$ cat config.mk
export PLATFORM = asap7
export DESIGN_NAME = spike_aer_encoder
export DESIGN_NICKNAME = d
export VERILOG_FILES = /design/src/rtl/spike_aer_encoder_pkg.sv /design/src/rtl/aer_fifo.sv /design/src/rtl/spike_aer_encoder.sv
export SDC_FILE = /design/constraint.sdc
export NUM_CORES = 1
export LEC_CHECK = 0
export ABC_AREA = 1
export ABC_CLOCK_PERIOD_IN_PS = 390
export BUFFER_PORTS_ARGS = -buffer_cell BUFx2_ASAP7_75t_R
export CORE_MARGIN = 1
export CORE_UTILIZATION = 56
export CORNER = TC
export DETAILED_ROUTE_END_ITERATION = 7
export HOLD_SLACK_MARGIN = 5.0
export PLACE_DENSITY_LB_ADDON = 0.2
export SYNTH_ARGS = -nofsm -noshare
export SYNTH_HDL_FRONTEND = slang
export SYNTH_HIERARCHICAL = 1
export SYNTH_MINIMUM_KEEP_SIZE = 0
export SYNTH_SLANG_ARGS = --single-unit
$ cat constraint.sdc
# times in ps, capacitances in fF
create_clock -name clk -period 390 [get_ports clk]
set_clock_uncertainty 15 [all_clocks]
set_input_delay 58.5 -clock clk [delete_from_list [all_inputs] [get_ports clk]]
set_output_delay 58.5 -clock clk [all_outputs]
set_load 1 [all_outputs]
$ cat src/rtl/spike_aer_encoder_pkg.sv
// Shared types and default sizing for the spike AER encoder.
// aer_event_t is the {timestamp, index} word carried on the AER bus.
package spike_aer_encoder_pkg;

    localparam int NR_DEPTH_DEF   = 16;
    localparam int TIME_WIDTH_DEF = 16;
    localparam int FIFO_DEPTH_DEF = 8;
    localparam int IDX_WIDTH_DEF  = $clog2(NR_DEPTH_DEF);

    typedef struct packed {
        logic [TIME_WIDTH_DEF-1:0] timestamp;
        logic [IDX_WIDTH_DEF-1:0]  index;
    } aer_event_t;

endpackage

$ cat src/rtl/aer_fifo.sv
// Synchronous FIFO with a registered head output.
// dout is loaded with the entry that will be at the head after each edge.
module aer_fifo #(
    parameter int WIDTH = 20,
    parameter int DEPTH = 8,
    localparam int AW = $clog2(DEPTH)
) (
    input  logic             clk,
    input  logic             reset,
    input  logic             push,
    input  logic [WIDTH-1:0] din,
    input  logic             pop,
    output logic [WIDTH-1:0] dout,
    output logic             full,
    output logic             empty,
    output logic [AW:0]      level
);

    localparam logic [AW:0] FULL_LEVEL = (AW+1)'(DEPTH);
    localparam logic [AW:0] ONE        = (AW+1)'(1);

    logic [WIDTH-1:0] mem [DEPTH];
    logic [AW-1:0]    rd_ptr;
    logic [AW-1:0]    wr_ptr;
    logic [AW-1:0]    rd_next;
    logic [AW:0]      level_next;
    logic [WIDTH-1:0] head_next;
    logic             do_push;
    logic             do_pop;

    assign empty   = (level == '0);
    assign full    = (level == FULL_LEVEL);
    assign do_pop  = pop && !empty;
    // A full buffer still takes a new entry when the head leaves this cycle.
    assign do_push = push && (!full || do_pop);
    assign rd_next = rd_ptr + AW'(do_pop);

    // Bypass when the new head is the slot being written right now.
    assign head_next = (do_push && (rd_next == wr_ptr)) ? din : mem[rd_next];

    always_comb begin
        level_next = level;
        unique case ({do_push, do_pop})
            2'b10:   level_next = level + ONE;
            2'b01:   level_next = level - ONE;
            default: level_next = level;
        endcase
    end

    always_ff @(posedge clk) begin
        if (do_push) begin
            mem[wr_ptr] <= din;
        end
    end

    always_ff @(posedge clk or negedge reset) begin
        if (!reset) begin
            rd_ptr <= '0;
            wr_ptr <= '0;
            level  <= '0;
            dout   <= '0;
        end else begin
            rd_ptr <= rd_next;
            wr_ptr <= wr_ptr + AW'(do_push);
            level  <= level_next;
            dout   <= (level_next != '0) ? head_next : '0;
        end
    end

endmodule

$ cat src/rtl/spike_aer_encoder.sv
// Stamps neuron spikes with the current timestep and queues them
// as {timestamp, index} words on a valid/ready AER output.
module spike_aer_encoder
    import spike_aer_encoder_pkg::*;
#(
    parameter int NR_DEPTH   = NR_DEPTH_DEF,
    parameter int TIME_WIDTH = TIME_WIDTH_DEF,
    parameter int FIFO_DEPTH = FIFO_DEPTH_DEF,
    localparam int IW = $clog2(NR_DEPTH),
    localparam int LW = $clog2(FIFO_DEPTH) + 1
) (
    input  logic                   clk,
    input  logic                   reset,
    input  logic                   output_occurred,
    input  logic [IW-1:0]          output_index,
    input  logic                   step_done,
    input  logic                   overflow_clr,
    input  logic                   aer_ready,
    output logic                   aer_valid,
    output logic [TIME_WIDTH+IW-1:0] aer_data,
    output logic [TIME_WIDTH-1:0]  time_count,
    output logic [LW-1:0]          fifo_level,
    output logic                   overflow
);

    logic [TIME_WIDTH+IW-1:0] event_word;
    logic                     fifo_full;
    logic                     fifo_empty;
    logic                     drop;

    // The stamp uses the pre-increment count when step_done coincides.
    assign event_word = {time_count, output_index};
    assign aer_valid  = !fifo_empty;
    assign drop       = output_occurred && fifo_full && !aer_ready;

    aer_fifo #(
        .WIDTH (TIME_WIDTH + IW),
        .DEPTH (FIFO_DEPTH)
    ) u_fifo (
        .clk   (clk),
        .reset (reset),
        .push  (output_occurred),
        .din   (event_word),
        .pop   (aer_ready),
        .dout  (aer_data),
        .full  (fifo_full),
        .empty (fifo_empty),
        .level (fifo_level)
    );

    always_ff @(posedge clk or negedge reset) begin
        if (!reset) begin
            time_count <= '0;
        end else if (step_done) begin
            time_count <= time_count + TIME_WIDTH'(1);
        end
    end

    always_ff @(posedge clk or negedge reset) begin
        if (!reset) begin
            overflow <= 1'b0;
        end else if (drop) begin
            overflow <= 1'b1;
        end else if (overflow_clr) begin
            overflow <= 1'b0;
        end
    end

endmodule
# Yosys cells after proc, flatten, opt, wreduce, memory -nomap -nowiden
# Memory sizes are Yosys's and may differ from the RTL's.
# Cells that the tools add are included.
[classes] eq_ne=4 addsub=5 reduce_logical=12 mux=7
[ops] op="20-bit 2-to-1 mux" count=2
[ops] op="16-bit by 1-bit adder with 16-bit output, second input constant" count=1
[ops] op="4-bit one-hot mux with 2 select lines" count=1
[ops] op="3-bit by 1-bit adder with 3-bit output" count=2
[ops] op="1-bit logical AND" count=5
[ops] op="4-bit by 1-bit adder with 4-bit output, second input constant" count=1
[ops] op="4-bit equality test, second input constant" count=1
[ops] op="4-bit logical NOT" count=1
[ops] op="1-bit 2-to-1 mux" count=4
[ops] op="4-bit nonzero test" count=1
[ops] op="4-bit by 1-bit subtractor with 4-bit output, second input constant" count=1
[ops] op="3-bit equality test" count=1
[ops] op="1-bit logical NOT" count=3
[ops] op="2-bit by 1-bit equality test with 1-bit output, second input constant" count=1
[ops] op="2-bit equality test, second input constant" count=1
[ops] op="2-bit nonzero test" count=1
[ops] op="1-bit logical OR" count=1
[totals] out_inout_bits=42 n_memories=1 ram_bits=160 elab_cells=35 regBits=47 in_bits=10
[mem_list] name="u_fifo.mem" words=8 word_bits=20 rd=1 rd_ports_with_merged_regs=0 wr=1 line_no="aer_fifo.sv:22" source="logic [WIDTH-1:0] mem [DEPTH];"

# Depth between registers and ports, before layout
# Gate-level depths: netlist of run 1.
[depth] depth_word=9 ltp_mapped=13 mapped_depth_nobuf=12

# By module
# Netlist of run 1, hierarchy kept.
[by_module_without_submodules] module="aer_fifo" cells_each=1228 seq_area_each_um2=58.028 area_each_um2=146.733 n_inst=1
[by_module_without_submodules] module="spike_aer_encoder" cells_each=100 seq_area_each_um2=6.444 area_each_um2=15.047 n_inst=1

# Worst setup path after synthesis of run 1
# Ideal clock, no wire load.
[synth_timing] path_kind="register to register" startpoint="reg u_fifo.level[3]" endpoint="reg u_fifo.dout[0]" stages_incl_launch_ff=14 arrival_time_ps=376.7 slack_ps=-28.1 setup_ps=26.4 period_less_slack_ps=418.1 n_path_buf=1 path_cell_list="DFFASRHQNx1 NAND2x1 INVx1 AOI21x1 NAND2x1 INVx1 FAx1 INVx1 AND3x1 OAI21x1 NAND2x1 NOR3x1 BUFx3 AOI21x1"
[synth_between] elab_chain_len=9 word_cells_on_any_way=19 classes_between="3 x add/sub; 4 x eq/ne; 3 x mux; 8 x reduce/logical; 1 x memory"
[synth_lines] item="start, declared" line_no="aer_fifo.sv:16" source="output logic [AW:0] level"
[synth_lines] item="start signal, assigned" line_no="aer_fifo.sv:65" source="level <= level_next;"
[synth_lines] item="4-bit logical NOT" line_no="aer_fifo.sv:31" source="assign empty = (level == '0);"
[synth_lines] item="1-bit logical NOT" line_no="aer_fifo.sv:33" source="assign do_pop = pop && !empty;"
[synth_lines] item="1-bit logical AND" line_no="aer_fifo.sv:33"
[synth_lines] item="1-bit logical OR" line_no="aer_fifo.sv:35" source="assign do_push = push && (!full || do_pop);"
[synth_lines] item="1-bit logical AND" line_no="aer_fifo.sv:35"
[synth_lines] item="2-bit by 1-bit equality test with 1-bit output / 2-bit equality test (equally long branches)" line_no="aer_fifo.sv:43" source="unique case ({do_push, do_pop})"
[synth_lines] item="4-bit one-hot mux with 2 select lines (*)" line_no="aer_fifo.sv:43"
[synth_lines] item="via u_fifo.level_next[2]" line_no="aer_fifo.sv:26" source="logic [AW:0] level_next;"
[synth_lines] item="4-bit nonzero test (*)" line_no="aer_fifo.sv:66" source="dout <= (level_next != '0) ? head_next : '0;"
[synth_lines] item="20-bit 2-to-1 mux (*)" line_no="aer_fifo.sv:66"
[synth_lines] item="end signal, assigned" line_no="aer_fifo.sv:66"
[synth_lines] item="end, declared" line_no="aer_fifo.sv:13" source="output logic [WIDTH-1:0] dout,"
# Mark *: on every way through the listed nets, which the timed path passes. The rest lies on a longest branch.
# A chain may end at the register's enable or synchronous reset.

# Final worst setup path of run 1
[layout_timing] startpoint="reg u_fifo.level[2]" endpoint="reg u_fifo.dout[16]"
# The elaborated chain is that of the path after synthesis.

==> results of run 1 <==
[stage by stage]
step	hold slack, ps	power, W	TNS (ps)
after floorplan	22.3	0.00255	-275
after global placement	46.1	0.00283	0
after detailed placement	46.4	0.00284	0
after CTS	5.94	0.00335	0
after global routing	7.73	0.00348	-18.8
final	7.81	0.00336	0
[logic make-up (layout without fill, tap and decap cells)]
| kind of cell | count (synthesis) | after routing | share of synthesized area (%) |
|---|---|---|---|
| AOI/OAI and AO/OA | 359 | 359 | 23.0 |
| buffers and inverters | 317 | 410 | 10.0 |
| and+or+nand+nor | 419 | 419 | 24.7 |
| other | 2 | 47 | 0.0541 |
| xor gates and xnor gates | 23 | 23 | 2.30 |
| adders and majority gates | 1 | 1 | 0.126 |
| DFF | 207 | 207 | 39.9 |
[critical path, delay by kind of cell, from the launching register on]
kind	cells	cell delay [ps]
AO/OA/AOI/OAI	3	43
buffers and inverters	3	73
AND/OR/NAND/NOR	5	122
flip-flops	1	73
adder cells (fa/ha/maj)	1	28
[path summary, 6_finish.rpt]
check | from | to | slack (ps) | depth (start not counted)
worst max-delay path | u_fifo/level[2]$_DFF_PN0_ | u_fifo/dout[16]$_DFF_PN0_ | 8 | 12
max in group asynchronous | reset | u_fifo/dout[6]$_DFF_PN0_ | 297 | 2
min in group clk | aer_ready | overflow$_DFFE_PN0P_ | 12 | 5
worst min-delay path | reset | time_count[10]$_DFFE_PN0P_ | 8 | 2
worst min register to register | time_count[15]$_DFFE_PN0P_ | time_count[15]$_DFFE_PN0P_ | 46 | 1
worst max register to register | u_fifo/level[2]$_DFF_PN0_ | u_fifo/dout[16]$_DFF_PN0_ | 8 | 12
[registers in the layout (all words and copies together), names as in the netlist]
register and cells:
overflow 1, time_count 16, u_fifo/dout 20, u_fifo/level 4, u_fifo/mem 160, u_fifo/rd_ptr 3, u_fifo/wr_ptr 3
[routing by layer]
layer  vias up  routed length [um]  global-route usage (%)
M7           -                   0                       0
M6           0                   0                       0
M5           0                  85                    2.09
M4          87                 286                    1.54
M3         517                1640                    23.4
M2        6038                1210                    25.5
M1        4267                   -                       -
[cells in the final DEF, fill, tap and decap left out, drive strengths merged]
cell type,n
AND2,3
AND3,1
AO21,161
AO32,1
AOI21,107
BUF,166
DFFASRHQN,47
DFFHQN,160
FA,1
INV,244
NAND2,184
NAND3,24
NOR2,192
NOR3,7
OAI21,90
OR3,8
TIEHI,47
XNOR2,1
XOR2,22
[power groups by stage]
stage | Clock (W) | Combinational, W | Sequential, W
CTS | 0.000520 | 0.00174 | 0.00108
floorplan | 0 | 0.00146 | 0.00109
global route | 0.000541 | 0.00185 | 0.00109
detailed placement | 0 | 0.00174 | 0.00110
finish | 0.000516 | 0.00176 | 0.00108
global placement | 0 | 0.00172 | 0.00110
[area by class of cell]
| class | count | area [sq um] |
|---|---|---|
| Clock buffer | 45 | 6.30 |
| Inverter | 243 | 10.7 |
| Clock inverter | 1 | 0.0729 |
| Sequential cell | 207 | 64.5 |
| Tie cell | 47 | 2.06 |
| Multi-Input combinational cell | 802 | 81.0 |
| Fill cell | 1543 | 105 |
| Timing Repair Buffer | 121 | 11.1 |
| Tap cell | 124 | 3.62 |
[what timing repair did]
action,in CTS,in global routing
setup buffers,0,7
gates resized for setup,0,1
endpoints found under the hold margin,58,1
endpoints found under the setup margin,0,18
hold buffers,17,1
==> impl_metrics.yaml, run 1 <==
floorplan:
  start_util_pct: 57.0
  ios: 52
  rows: 62
  die-area_sq_um: 361
  die_h_um: 19.0
  core_area_sq_um: 284
  die_x_um: 19.0
run:
  maxCapViolCount: 0
routing:
  wl_per_cell_um: 2.03
  final_antenna_net_count: 0
  drt-total-wl_mm: 3.23
  drc_errors: 0
  vias_per_cell: 6.86
  drt-initial-drc-count: 246
  dr_total_vias: 10909
  firstDrtPassIters: 4
timing:
  finalWorstSetupSlack_ps: 7.68
  post-route-period-util_pct: 98.0
  slew_headroom_pct: 22.9
  drv_slew: 0
  setup_viol: 0
  rsz0062_at_grt: "true"
  fmax_mhz: 2620
  hold_viol_final: 0
  timing.final.crit_period_ps: 382
  worst_pin_slew_ps: 247
clock_network:
  cts.sinks: 207
  clk_pin_slew_ps: 16
  cts_tree: "done"
  cts_max_level: 1
  cts_made_buffers: 25
  clock_latency_ps: 97
  clockBufferDepth: 3
  cts_root_buf: "BUFx4"
power:
  ir_worst_vdd_uv: 9200
  power_density_nw_per_um2: 18700
  p_switching_w: 0.00147
  pwr-share-clk_pct: 15.4
  p_sw_share_pct: 43.6
  p_seq_share_pct: 32.2
  pwr-share-comb_pct: 52.4
  internal_power_w: 0.00190
  p_leak_nw: 145
synth:
  synth_warnings: 33
  avgSynthCellArea_sq_um: 0.122
  synth_area_sq_um: 162
  synth_ff_type: "DFFHQNx1"
  syn_inst: 1328
  yosys-top-cells-count: "INVx1 (241), NOR2x1 (186), NAND2x1 (177), AO21x1 (161), DFFHQNx1 (160)"
  synth-seq-cells: 207
  yosysMostFrequentCell: "INVx1"
  synth_top_area_cell: "DFFHQNx1"
  async_reset_ff_share_pct: 22.7
  seq_area_frac_synth_pct: 39.9
  synth.top_cell.area_share_pct: 28.8
  yosys-top-cells-area: "DFFHQNx1 (29%), DFFASRHQNx1 (11%), NOR2x1 (10%)"
  synth_cell_types: 28
placement:
  gp_congestion: 0.548
  post-place-ws_ps: 3.01
  post-place-cells: 1519
  port-buffer-count: 51
  dp_hpwl_mm: 2.02
  placed_area_sq_um: 171
global_routing:
  grt_pass1_wl_mm: 5.01
  grt_overflow: 0
  grt_pass1_vias: 9707
  grt_max_degree: 48
  gr-usage-all-layers_pct: 10.8
setup_path:
  arrival_ps: 442
  criticalPathCategory: "flip-flop to flip-flop"
  crit_path_end_kind: "flip-flop"
  start_kind: "flip-flop"
  cp_max_fo: 9
  required_ps: 450
  slowest_stage: "DFFASRHQNx1"
  critPathMaxStageDelay_ps: 73
  crit_chain: "AND2x2, AOI21x1, NAND2x1, INVx2, FAx1, INVx1, AND3x1, OAI21x1, NAND2x1, NOR3x1, BUFx6f, AOI21x1"
final_layout:
  antenna_cells: 0
  finalNetCount: 1458
  finalNonFillerCells: 1590
  area_growth_pct: 10.8
  fin_util_pct: 63.2
  layout-drive-gt1-share_pct: 14.3
  finish.instance_area_sq_um: 179
worst_hold_path:
  hold_class: "input port to asynchronous set/reset pin"
status:
  outcome: "completed"
Note: power is estimated with default switching activity, not from simulation.
==> run 2, diff against run 1 <==
--- a/config.mk
+++ b/config.mk
@@ -7,9 +7,9 @@
 export LEC_CHECK = 0
 export ABC_AREA = 1
 export ABC_CLOCK_PERIOD_IN_PS = 390
-export BUFFER_PORTS_ARGS = -buffer_cell BUFx2_ASAP7_75t_R
+export BUFFER_PORTS_ARGS = -buffer_cell BUFx3_ASAP7_75t_R
 export CORE_MARGIN = 1
-export CORE_UTILIZATION = 56
+export CORE_UTILIZATION = 30
 export CORNER = TC
 export DETAILED_ROUTE_END_ITERATION = 7
 export HOLD_SLACK_MARGIN = 5.0
==> impl_metrics.yaml, run 2 (same netlist as run 1, synthesis figures left out) <==
status:
  outcome: "completed"
floorplan:
  die-area_sq_um: 636
  die_h_um: 25.2
  die_x_um: 25.2
  ios: 52
  start_util_pct: 30.4
  rows: 85
  core_area_sq_um: 532
clock_network:
  clk_pin_slew_ps: 15
  clock_latency_ps: 82
  cts_max_level: 1
  cts_made_buffers: 15
  clockBufferDepth: 3
  cts_root_buf: "BUFx8"
  cts.sinks: 207
  cts_tree: "done"
timing:
  fmax_mhz: 2680
  rsz0062_at_grt: "true"
  worst_pin_slew_ps: 155
  slew_headroom_pct: 51.4
  timing.final.crit_period_ps: 373
  hold_viol_final: 0
  finalWorstSetupSlack_ps: 16.7
  setup_viol: 0
  post-route-period-util_pct: 95.7
  drv_slew: 0
setup_path:
  reg2reg_to: "u_fifo/dout[12]$_DFF_PN0_"
  criticalPathCategory: "flip-flop to flip-flop"
  crit_path_end_kind: "flip-flop"
  arrival_ps: 419
  crit_chain: "NAND2x1, INVx1, AOI21x1, NAND2x1, INVx2, FAx1, OAI21x1, OAI21x1, NAND2x1, NOR3x2, BUFx6f, AOI21x1"
  cp_max_fo: 6
  crit_top_cell: "NAND2x1"
  start_kind: "flip-flop"
  r2r_cells: 12
  critPathMaxStageDelay_ps: 63
  slowest_stage: "DFFASRHQNx1"
  required_ps: 435
  cp-endpoint: "u_fifo/dout[12]$_DFF_PN0_"
  startpoint: "u_fifo/level[3]$_DFF_PN0_"
  rr_startpoint: "u_fifo/level[3]$_DFF_PN0_"
  r2r_slack_ps: 17
routing:
  wl_m2_mm: 1.61
  dr_wl_m3_mm: 1.77
  final_antenna_net_count: 0
  wl_m4_um: 132
  drc_errors: 0
  drt-initial-drc-count: 176
  firstDrtPassIters: 4
  wl_per_cell_um: 2.21
  drt-total-wl_mm: 3.59
  dr_total_vias: 10572
  vias_per_cell: 6.52
worst_hold_path:
  hold_class: "input port to asynchronous set/reset pin"
placement:
  placed_area_sq_um: 174
  post-place-ws_ps: 6.02
  gp_congestion: 0.544
  port-buffer-count: 51
  dp_hpwl_mm: 2.33
final_layout:
  area_growth_pct: 12.6
  final_common_cell: "INVx1"
  antenna_cells: 0
  top_register: "u_fifo/mem"
  final_cell_mix: "INVx1 (240), NOR2x1 (186), NAND2x1 (176)"
  finalNetCount: 1454
  finish.instance_area_sq_um: 182
  largest_reg_flops: 160
  layout-drive-gt1-share_pct: 13.5
  top_regs: "u_fifo/mem: 160 flops, u_fifo/dout: 20 flops, time_count: 16 flops"
global_routing:
  grt_max_degree: 41
  gr-usage-all-layers_pct: 6.74
  grt_overflow: 0
  grt_pass1_wl_mm: 5.41
  grt_pass1_vias: 9671
power:
  total_power_w: 0.00343
  pwr-share-clk_pct: 16.3
  ir_worst_vdd_uv: 10900
  p_leak_nw: 151
  internal_power_w: 0.00193
  pwr-share-comb_pct: 52.2
  p_sw_share_pct: 43.6
  power_density_nw_per_um2: 18800
  p_seq_share_pct: 31.5
  p_switching_w: 0.00149
run:
  maxCapViolCount: 0
-- run 2: cell count changes in the layout (fill, tap and decap cells not counted), moves of 2 or more --
cell     previous run  this run
BUFx2              81        19
BUFx4f              1         4
BUFx8              29         6
BUFx4               4         0
BUFx3              31        84
BUFx10              4         7
BUFx16f             0        12
BUFx6f             16        18
-- run 2: area by class of cell --
class / count / area (sq um)
timing repair buffer: 127 / 12.6
sequential: 207 / 64.5
fill: 2623 / 349
tap: 170 / 4.96
multi-input combinational: 802 / 81.2
inverter: 243 / 10.7
tie: 47 / 2.06
clock inverter: 1 / 0.190
clock buffer: 24 / 5.96
-- run 2: worst min-delay path by stage --
stage | startpoint | end | slack (ps) | cells after the start
floorplan | reset | overflow$_DFFE_PN0P_ | 22 | 0
global placement | time_count[15]$_DFFE_PN0P_ | time_count[15]$_DFFE_PN0P_ | 47 | 1
detailed placement | time_count[15]$_DFFE_PN0P_ | time_count[15]$_DFFE_PN0P_ | 48 | 1
CTS | reset | u_fifo/dout[8]$_DFF_PN0_ | 6 | 3
global route | reset | u_fifo/dout[6]$_DFF_PN0_ | 5 | 3
finish | reset | u_fifo/dout[6]$_DFF_PN0_ | 6 | 3
-- run 2: through the flow --
step / hold WS (ps) / instances / util (%) / TNS, ps
6_report: 6.37 / 1621 / 34.3 / 0
5_1_grt: 5.23 / 1621 / 34.3 / -13.2
4_1_cts: 5.84 / 1615 / 34.1 / 0
3_5_place_dp: 47.8 / 1574 / 32.7 / 0
3_3_place_gp: 47.2 / 1574 / 32.7 / 0
2_1_floorplan: 22.3 / 1373 / - / -275
-- run 2: power by group through the flow --
stage	Sequential, W	Combinational, W	Clock (W)
2_1_floorplan	0.00109	0.00146	0
3_3_place_gp	0.00110	0.00177	0
3_5_place_dp	0.00110	0.00178	0
4_1_cts	0.00108	0.00179	0.000567
5_1_grt	0.00109	0.00189	0.000587
6_report	0.00108	0.00179	0.000560
-- run 2: metal layers --
| metal | global-route usage [%] | up-vias | part of all wire (%) |
|---|---|---|---|
| M2 | 16.6 | 5966 | 45 |
| M3 | 13.9 | 295 | 49 |
| M4 | 1.03 | 62 | 3.7 |
| M6 | 0 | 0 | 0 |
| M1 | - | 4249 | - |
| M5 | 1.05 | 0 | 2.0 |
| M7 | 0 | - | 0 |
-- run 2: timing repair --
action / in CTS / in global routing
setup buffers: 0 / 5
endpoints found under the setup margin: 0 / 24
hold endpoints to repair: 56 / 0
gates resized for setup: 0 / 11
hold buffers: 16 / 0
-- run 2: critical path, delay by kind of cell (launching register included) --
family          cells  cell delay [ps]
compound gates      4               65
fa+ha+maj           1               54
buf+inv             3               59
flops               1               63
simple gates        4               89
==> run 3, diff against run 2 <==
--- a/config.mk
+++ b/config.mk
@@ -8,9 +8,10 @@
 export ABC_AREA = 1
 export ABC_CLOCK_PERIOD_IN_PS = 390
 export BUFFER_PORTS_ARGS = -buffer_cell BUFx3_ASAP7_75t_R
-export CORE_MARGIN = 1
+export CORE_MARGIN = 1.2
 export CORE_UTILIZATION = 30
 export CORNER = TC
+export CTS_BUF_LIST = BUFx8_ASAP7_75t_R
 export DETAILED_ROUTE_END_ITERATION = 7
 export HOLD_SLACK_MARGIN = 5.0
 export PLACE_DENSITY_LB_ADDON = 0.2
==> impl_metrics.yaml, run 3 (same netlist as run 1, synthesis figures left out) <==
status:
  outcome: "completed"
routing:
  drc_errors: 0
  dr_total_vias: 10634
  final_antenna_net_count: 0
  wl_m2_mm: 1.57
  firstDrtPassIters: 4
  drt-initial-drc-count: 189
  top_layer_used: "M5"
  vias_per_cell: 6.47
  wl_m4_um: 143
  dr_wl_m3_mm: 1.75
  drt-total-wl_mm: 3.58
  wl_per_cell_um: 2.18
clock_network:
  cts_made_buffers: 28
  clk_pin_slew_ps: 15
  cts_root_buf: "BUFx8"
  cts.sinks: 207
  clockBufferDepth: 3
  cts_tree: "done"
  cts_max_level: 1
  clock_latency_ps: 86
timing:
  setup_viol: 0
  fmax_mhz: 2660
  slew_headroom_pct: 51.6
  worst_pin_slew_ps: 155
  rsz0062_at_grt: "true"
  hold_viol_final: 0
  timing.final.crit_period_ps: 376
  post-route-period-util_pct: 96.5
  drv_slew: 0
setup_path:
  critPathMaxStageDelay_ps: 65
  r2r_cells: 12
  r2r_slack_ps: 14
  start_kind: "flip-flop"
  cp_max_fo: 18
  required_ps: 453
  crit_path_end_kind: "flip-flop"
  crit_chain: "BUFx3, NAND2x2, BUFx6f, NOR2x2, AOI21x1, BUFx3, NAND2x1, NOR2x1, NAND2x1, BUFx6f, NOR2x1, AO21x1"
  arrival_ps: 439
  slowest_stage: "DFFASRHQNx1"
  criticalPathCategory: "flip-flop to flip-flop"
power:
  power_density_nw_per_um2: 18700
  p_seq_share_pct: 31.5
  p_switching_w: 0.00150
  pwr-share-clk_pct: 16.2
  pwr-share-comb_pct: 52.3
  p_sw_share_pct: 43.6
  internal_power_w: 0.00194
  p_leak_nw: 152
  ir_worst_vdd_uv: 8060
run:
  maxCapViolCount: 0
worst_hold_path:
  hold_class: "input port to flip-flop"
  min_path_cells: 4
placement:
  placed_area_sq_um: 175
  gp_congestion: 0.539
  port-buffer-count: 51
  post-place-cells: 1577
  dp_hpwl_mm: 2.33
final_layout:
  finish.instance_area_sq_um: 184
  antenna_cells: 0
  final_common_cell: "INVx1"
  area_growth_pct: 13.4
  finalNetCount: 1464
  largest_reg_flops: 160
  fin_util_pct: 34.5
  top_register: "u_fifo/mem"
  top_regs: "u_fifo/mem: 160 flops, u_fifo/dout: 20 flops, time_count: 16 flops"
  finalNonFillerCells: 1643
  layout-drive-gt1-share_pct: 14.2
  final_cell_mix: "INVx1 (248), NOR2x1 (186), NAND2x1 (177)"
global_routing:
  gr-usage-all-layers_pct: 6.66
  grt_pass1_wl_mm: 5.48
  grt_max_degree: 41
  grt_pass1_vias: 9904
  grt_overflow: 0
floorplan:
  die-area_sq_um: 656
  start_util_pct: 30.4
  core_area_sq_um: 532
  rows: 85
  ios: 52
  die_h_um: 25.6
  die_x_um: 25.6
## run 3: changes by cell type in the layout (fill, tap and decap cells not counted), sizes merged
cell,delta
BUF,+8
INV,+13
CKINVDC,+1
## run 3: worst paths after layout
| kind | end | from |
|---|---|---|
| worst max-delay path | u_fifo/mem[7][17]$_DFFE_PP_ | u_fifo/level[2]$_DFF_PN0_ |
| max in group asynchronous | u_fifo/rd_ptr[2]$_DFF_PN0_ | reset |
| worst max register to register | u_fifo/mem[7][17]$_DFFE_PP_ | u_fifo/level[2]$_DFF_PN0_ |
| worst min register to register | time_count[15]$_DFFE_PN0P_ | time_count[15]$_DFFE_PN0P_ |
| worst min-delay path | u_fifo/dout[3]$_DFF_PN0_ | output_index[3] |
| min in group asynchronous | u_fifo/dout[6]$_DFF_PN0_ | reset |
## run 3: metal layers
| layer | track usage [%] | vias to the layer above |
|---|---|---|
| M7 | 0 | - |
| M2 | 15.8 | 5960 |
| M6 | 0 | 0 |
| M3 | 13.9 | 294 |
| M4 | 1.24 | 100 |
| M5 | 1.33 | 0 |
| M1 | - | 4280 |
## run 3: metrics by stage
step | power, W | TNS, ps | hold slack, ps | setup slack [ps]
floorplan | 0.00255 | -275 | 22.3 | -13.8
global placement | 0.00290 | 0 | 46.3 | 15.0
detailed placement | 0.00290 | 0 | 46.8 | 14.1
CTS | 0.00346 | 0 | 5.19 | 12.8
global route | 0.00358 | -20.5 | 5.25 | -2.29
finish | 0.00344 | 0 | 8.77 | 13.8
## run 3: final cells by class
class / instances / area, sq um
Clock inverter: 15 / 1.06
Inverter: 243 / 10.7
Clock buffer: 35 / 6.12
Tap cell: 170 / 4.96
Timing Repair Buffer: 124 / 13.0
Sequential cell: 207 / 64.5
Multi-Input combinational cell: 802 / 81.2
Tie cell: 47 / 2.06
Fill cell: 2672 / 348
## run 3: power by group through the flow
stage               Sequential (W)  Combinational (W)  Clock [W]
floorplan                  0.00109            0.00146          0
global placement           0.00110            0.00179          0
detailed placement         0.00110            0.00180          0
CTS                        0.00108            0.00181   0.000568
global route               0.00109            0.00190   0.000593
finish                     0.00108            0.00180   0.000556
## run 3: what timing repair did
action | 4_1_cts | 5_1_grt
endpoints found under the hold margin | 56 | 0
hold buffers | 13 | 0
setup buffers | 0 | 2
gates resized for setup | 0 | 4
setup endpoints to repair | 0 | 18
## run 3: worst max-delay path, delay by kind of cell (launching register included)
kind	cells	cell delay, ps
flip-flops	1	65
AO/OA/AOI/OAI	2	44
buffers and inverters	4	113
AND/OR/NAND/NOR	6	124
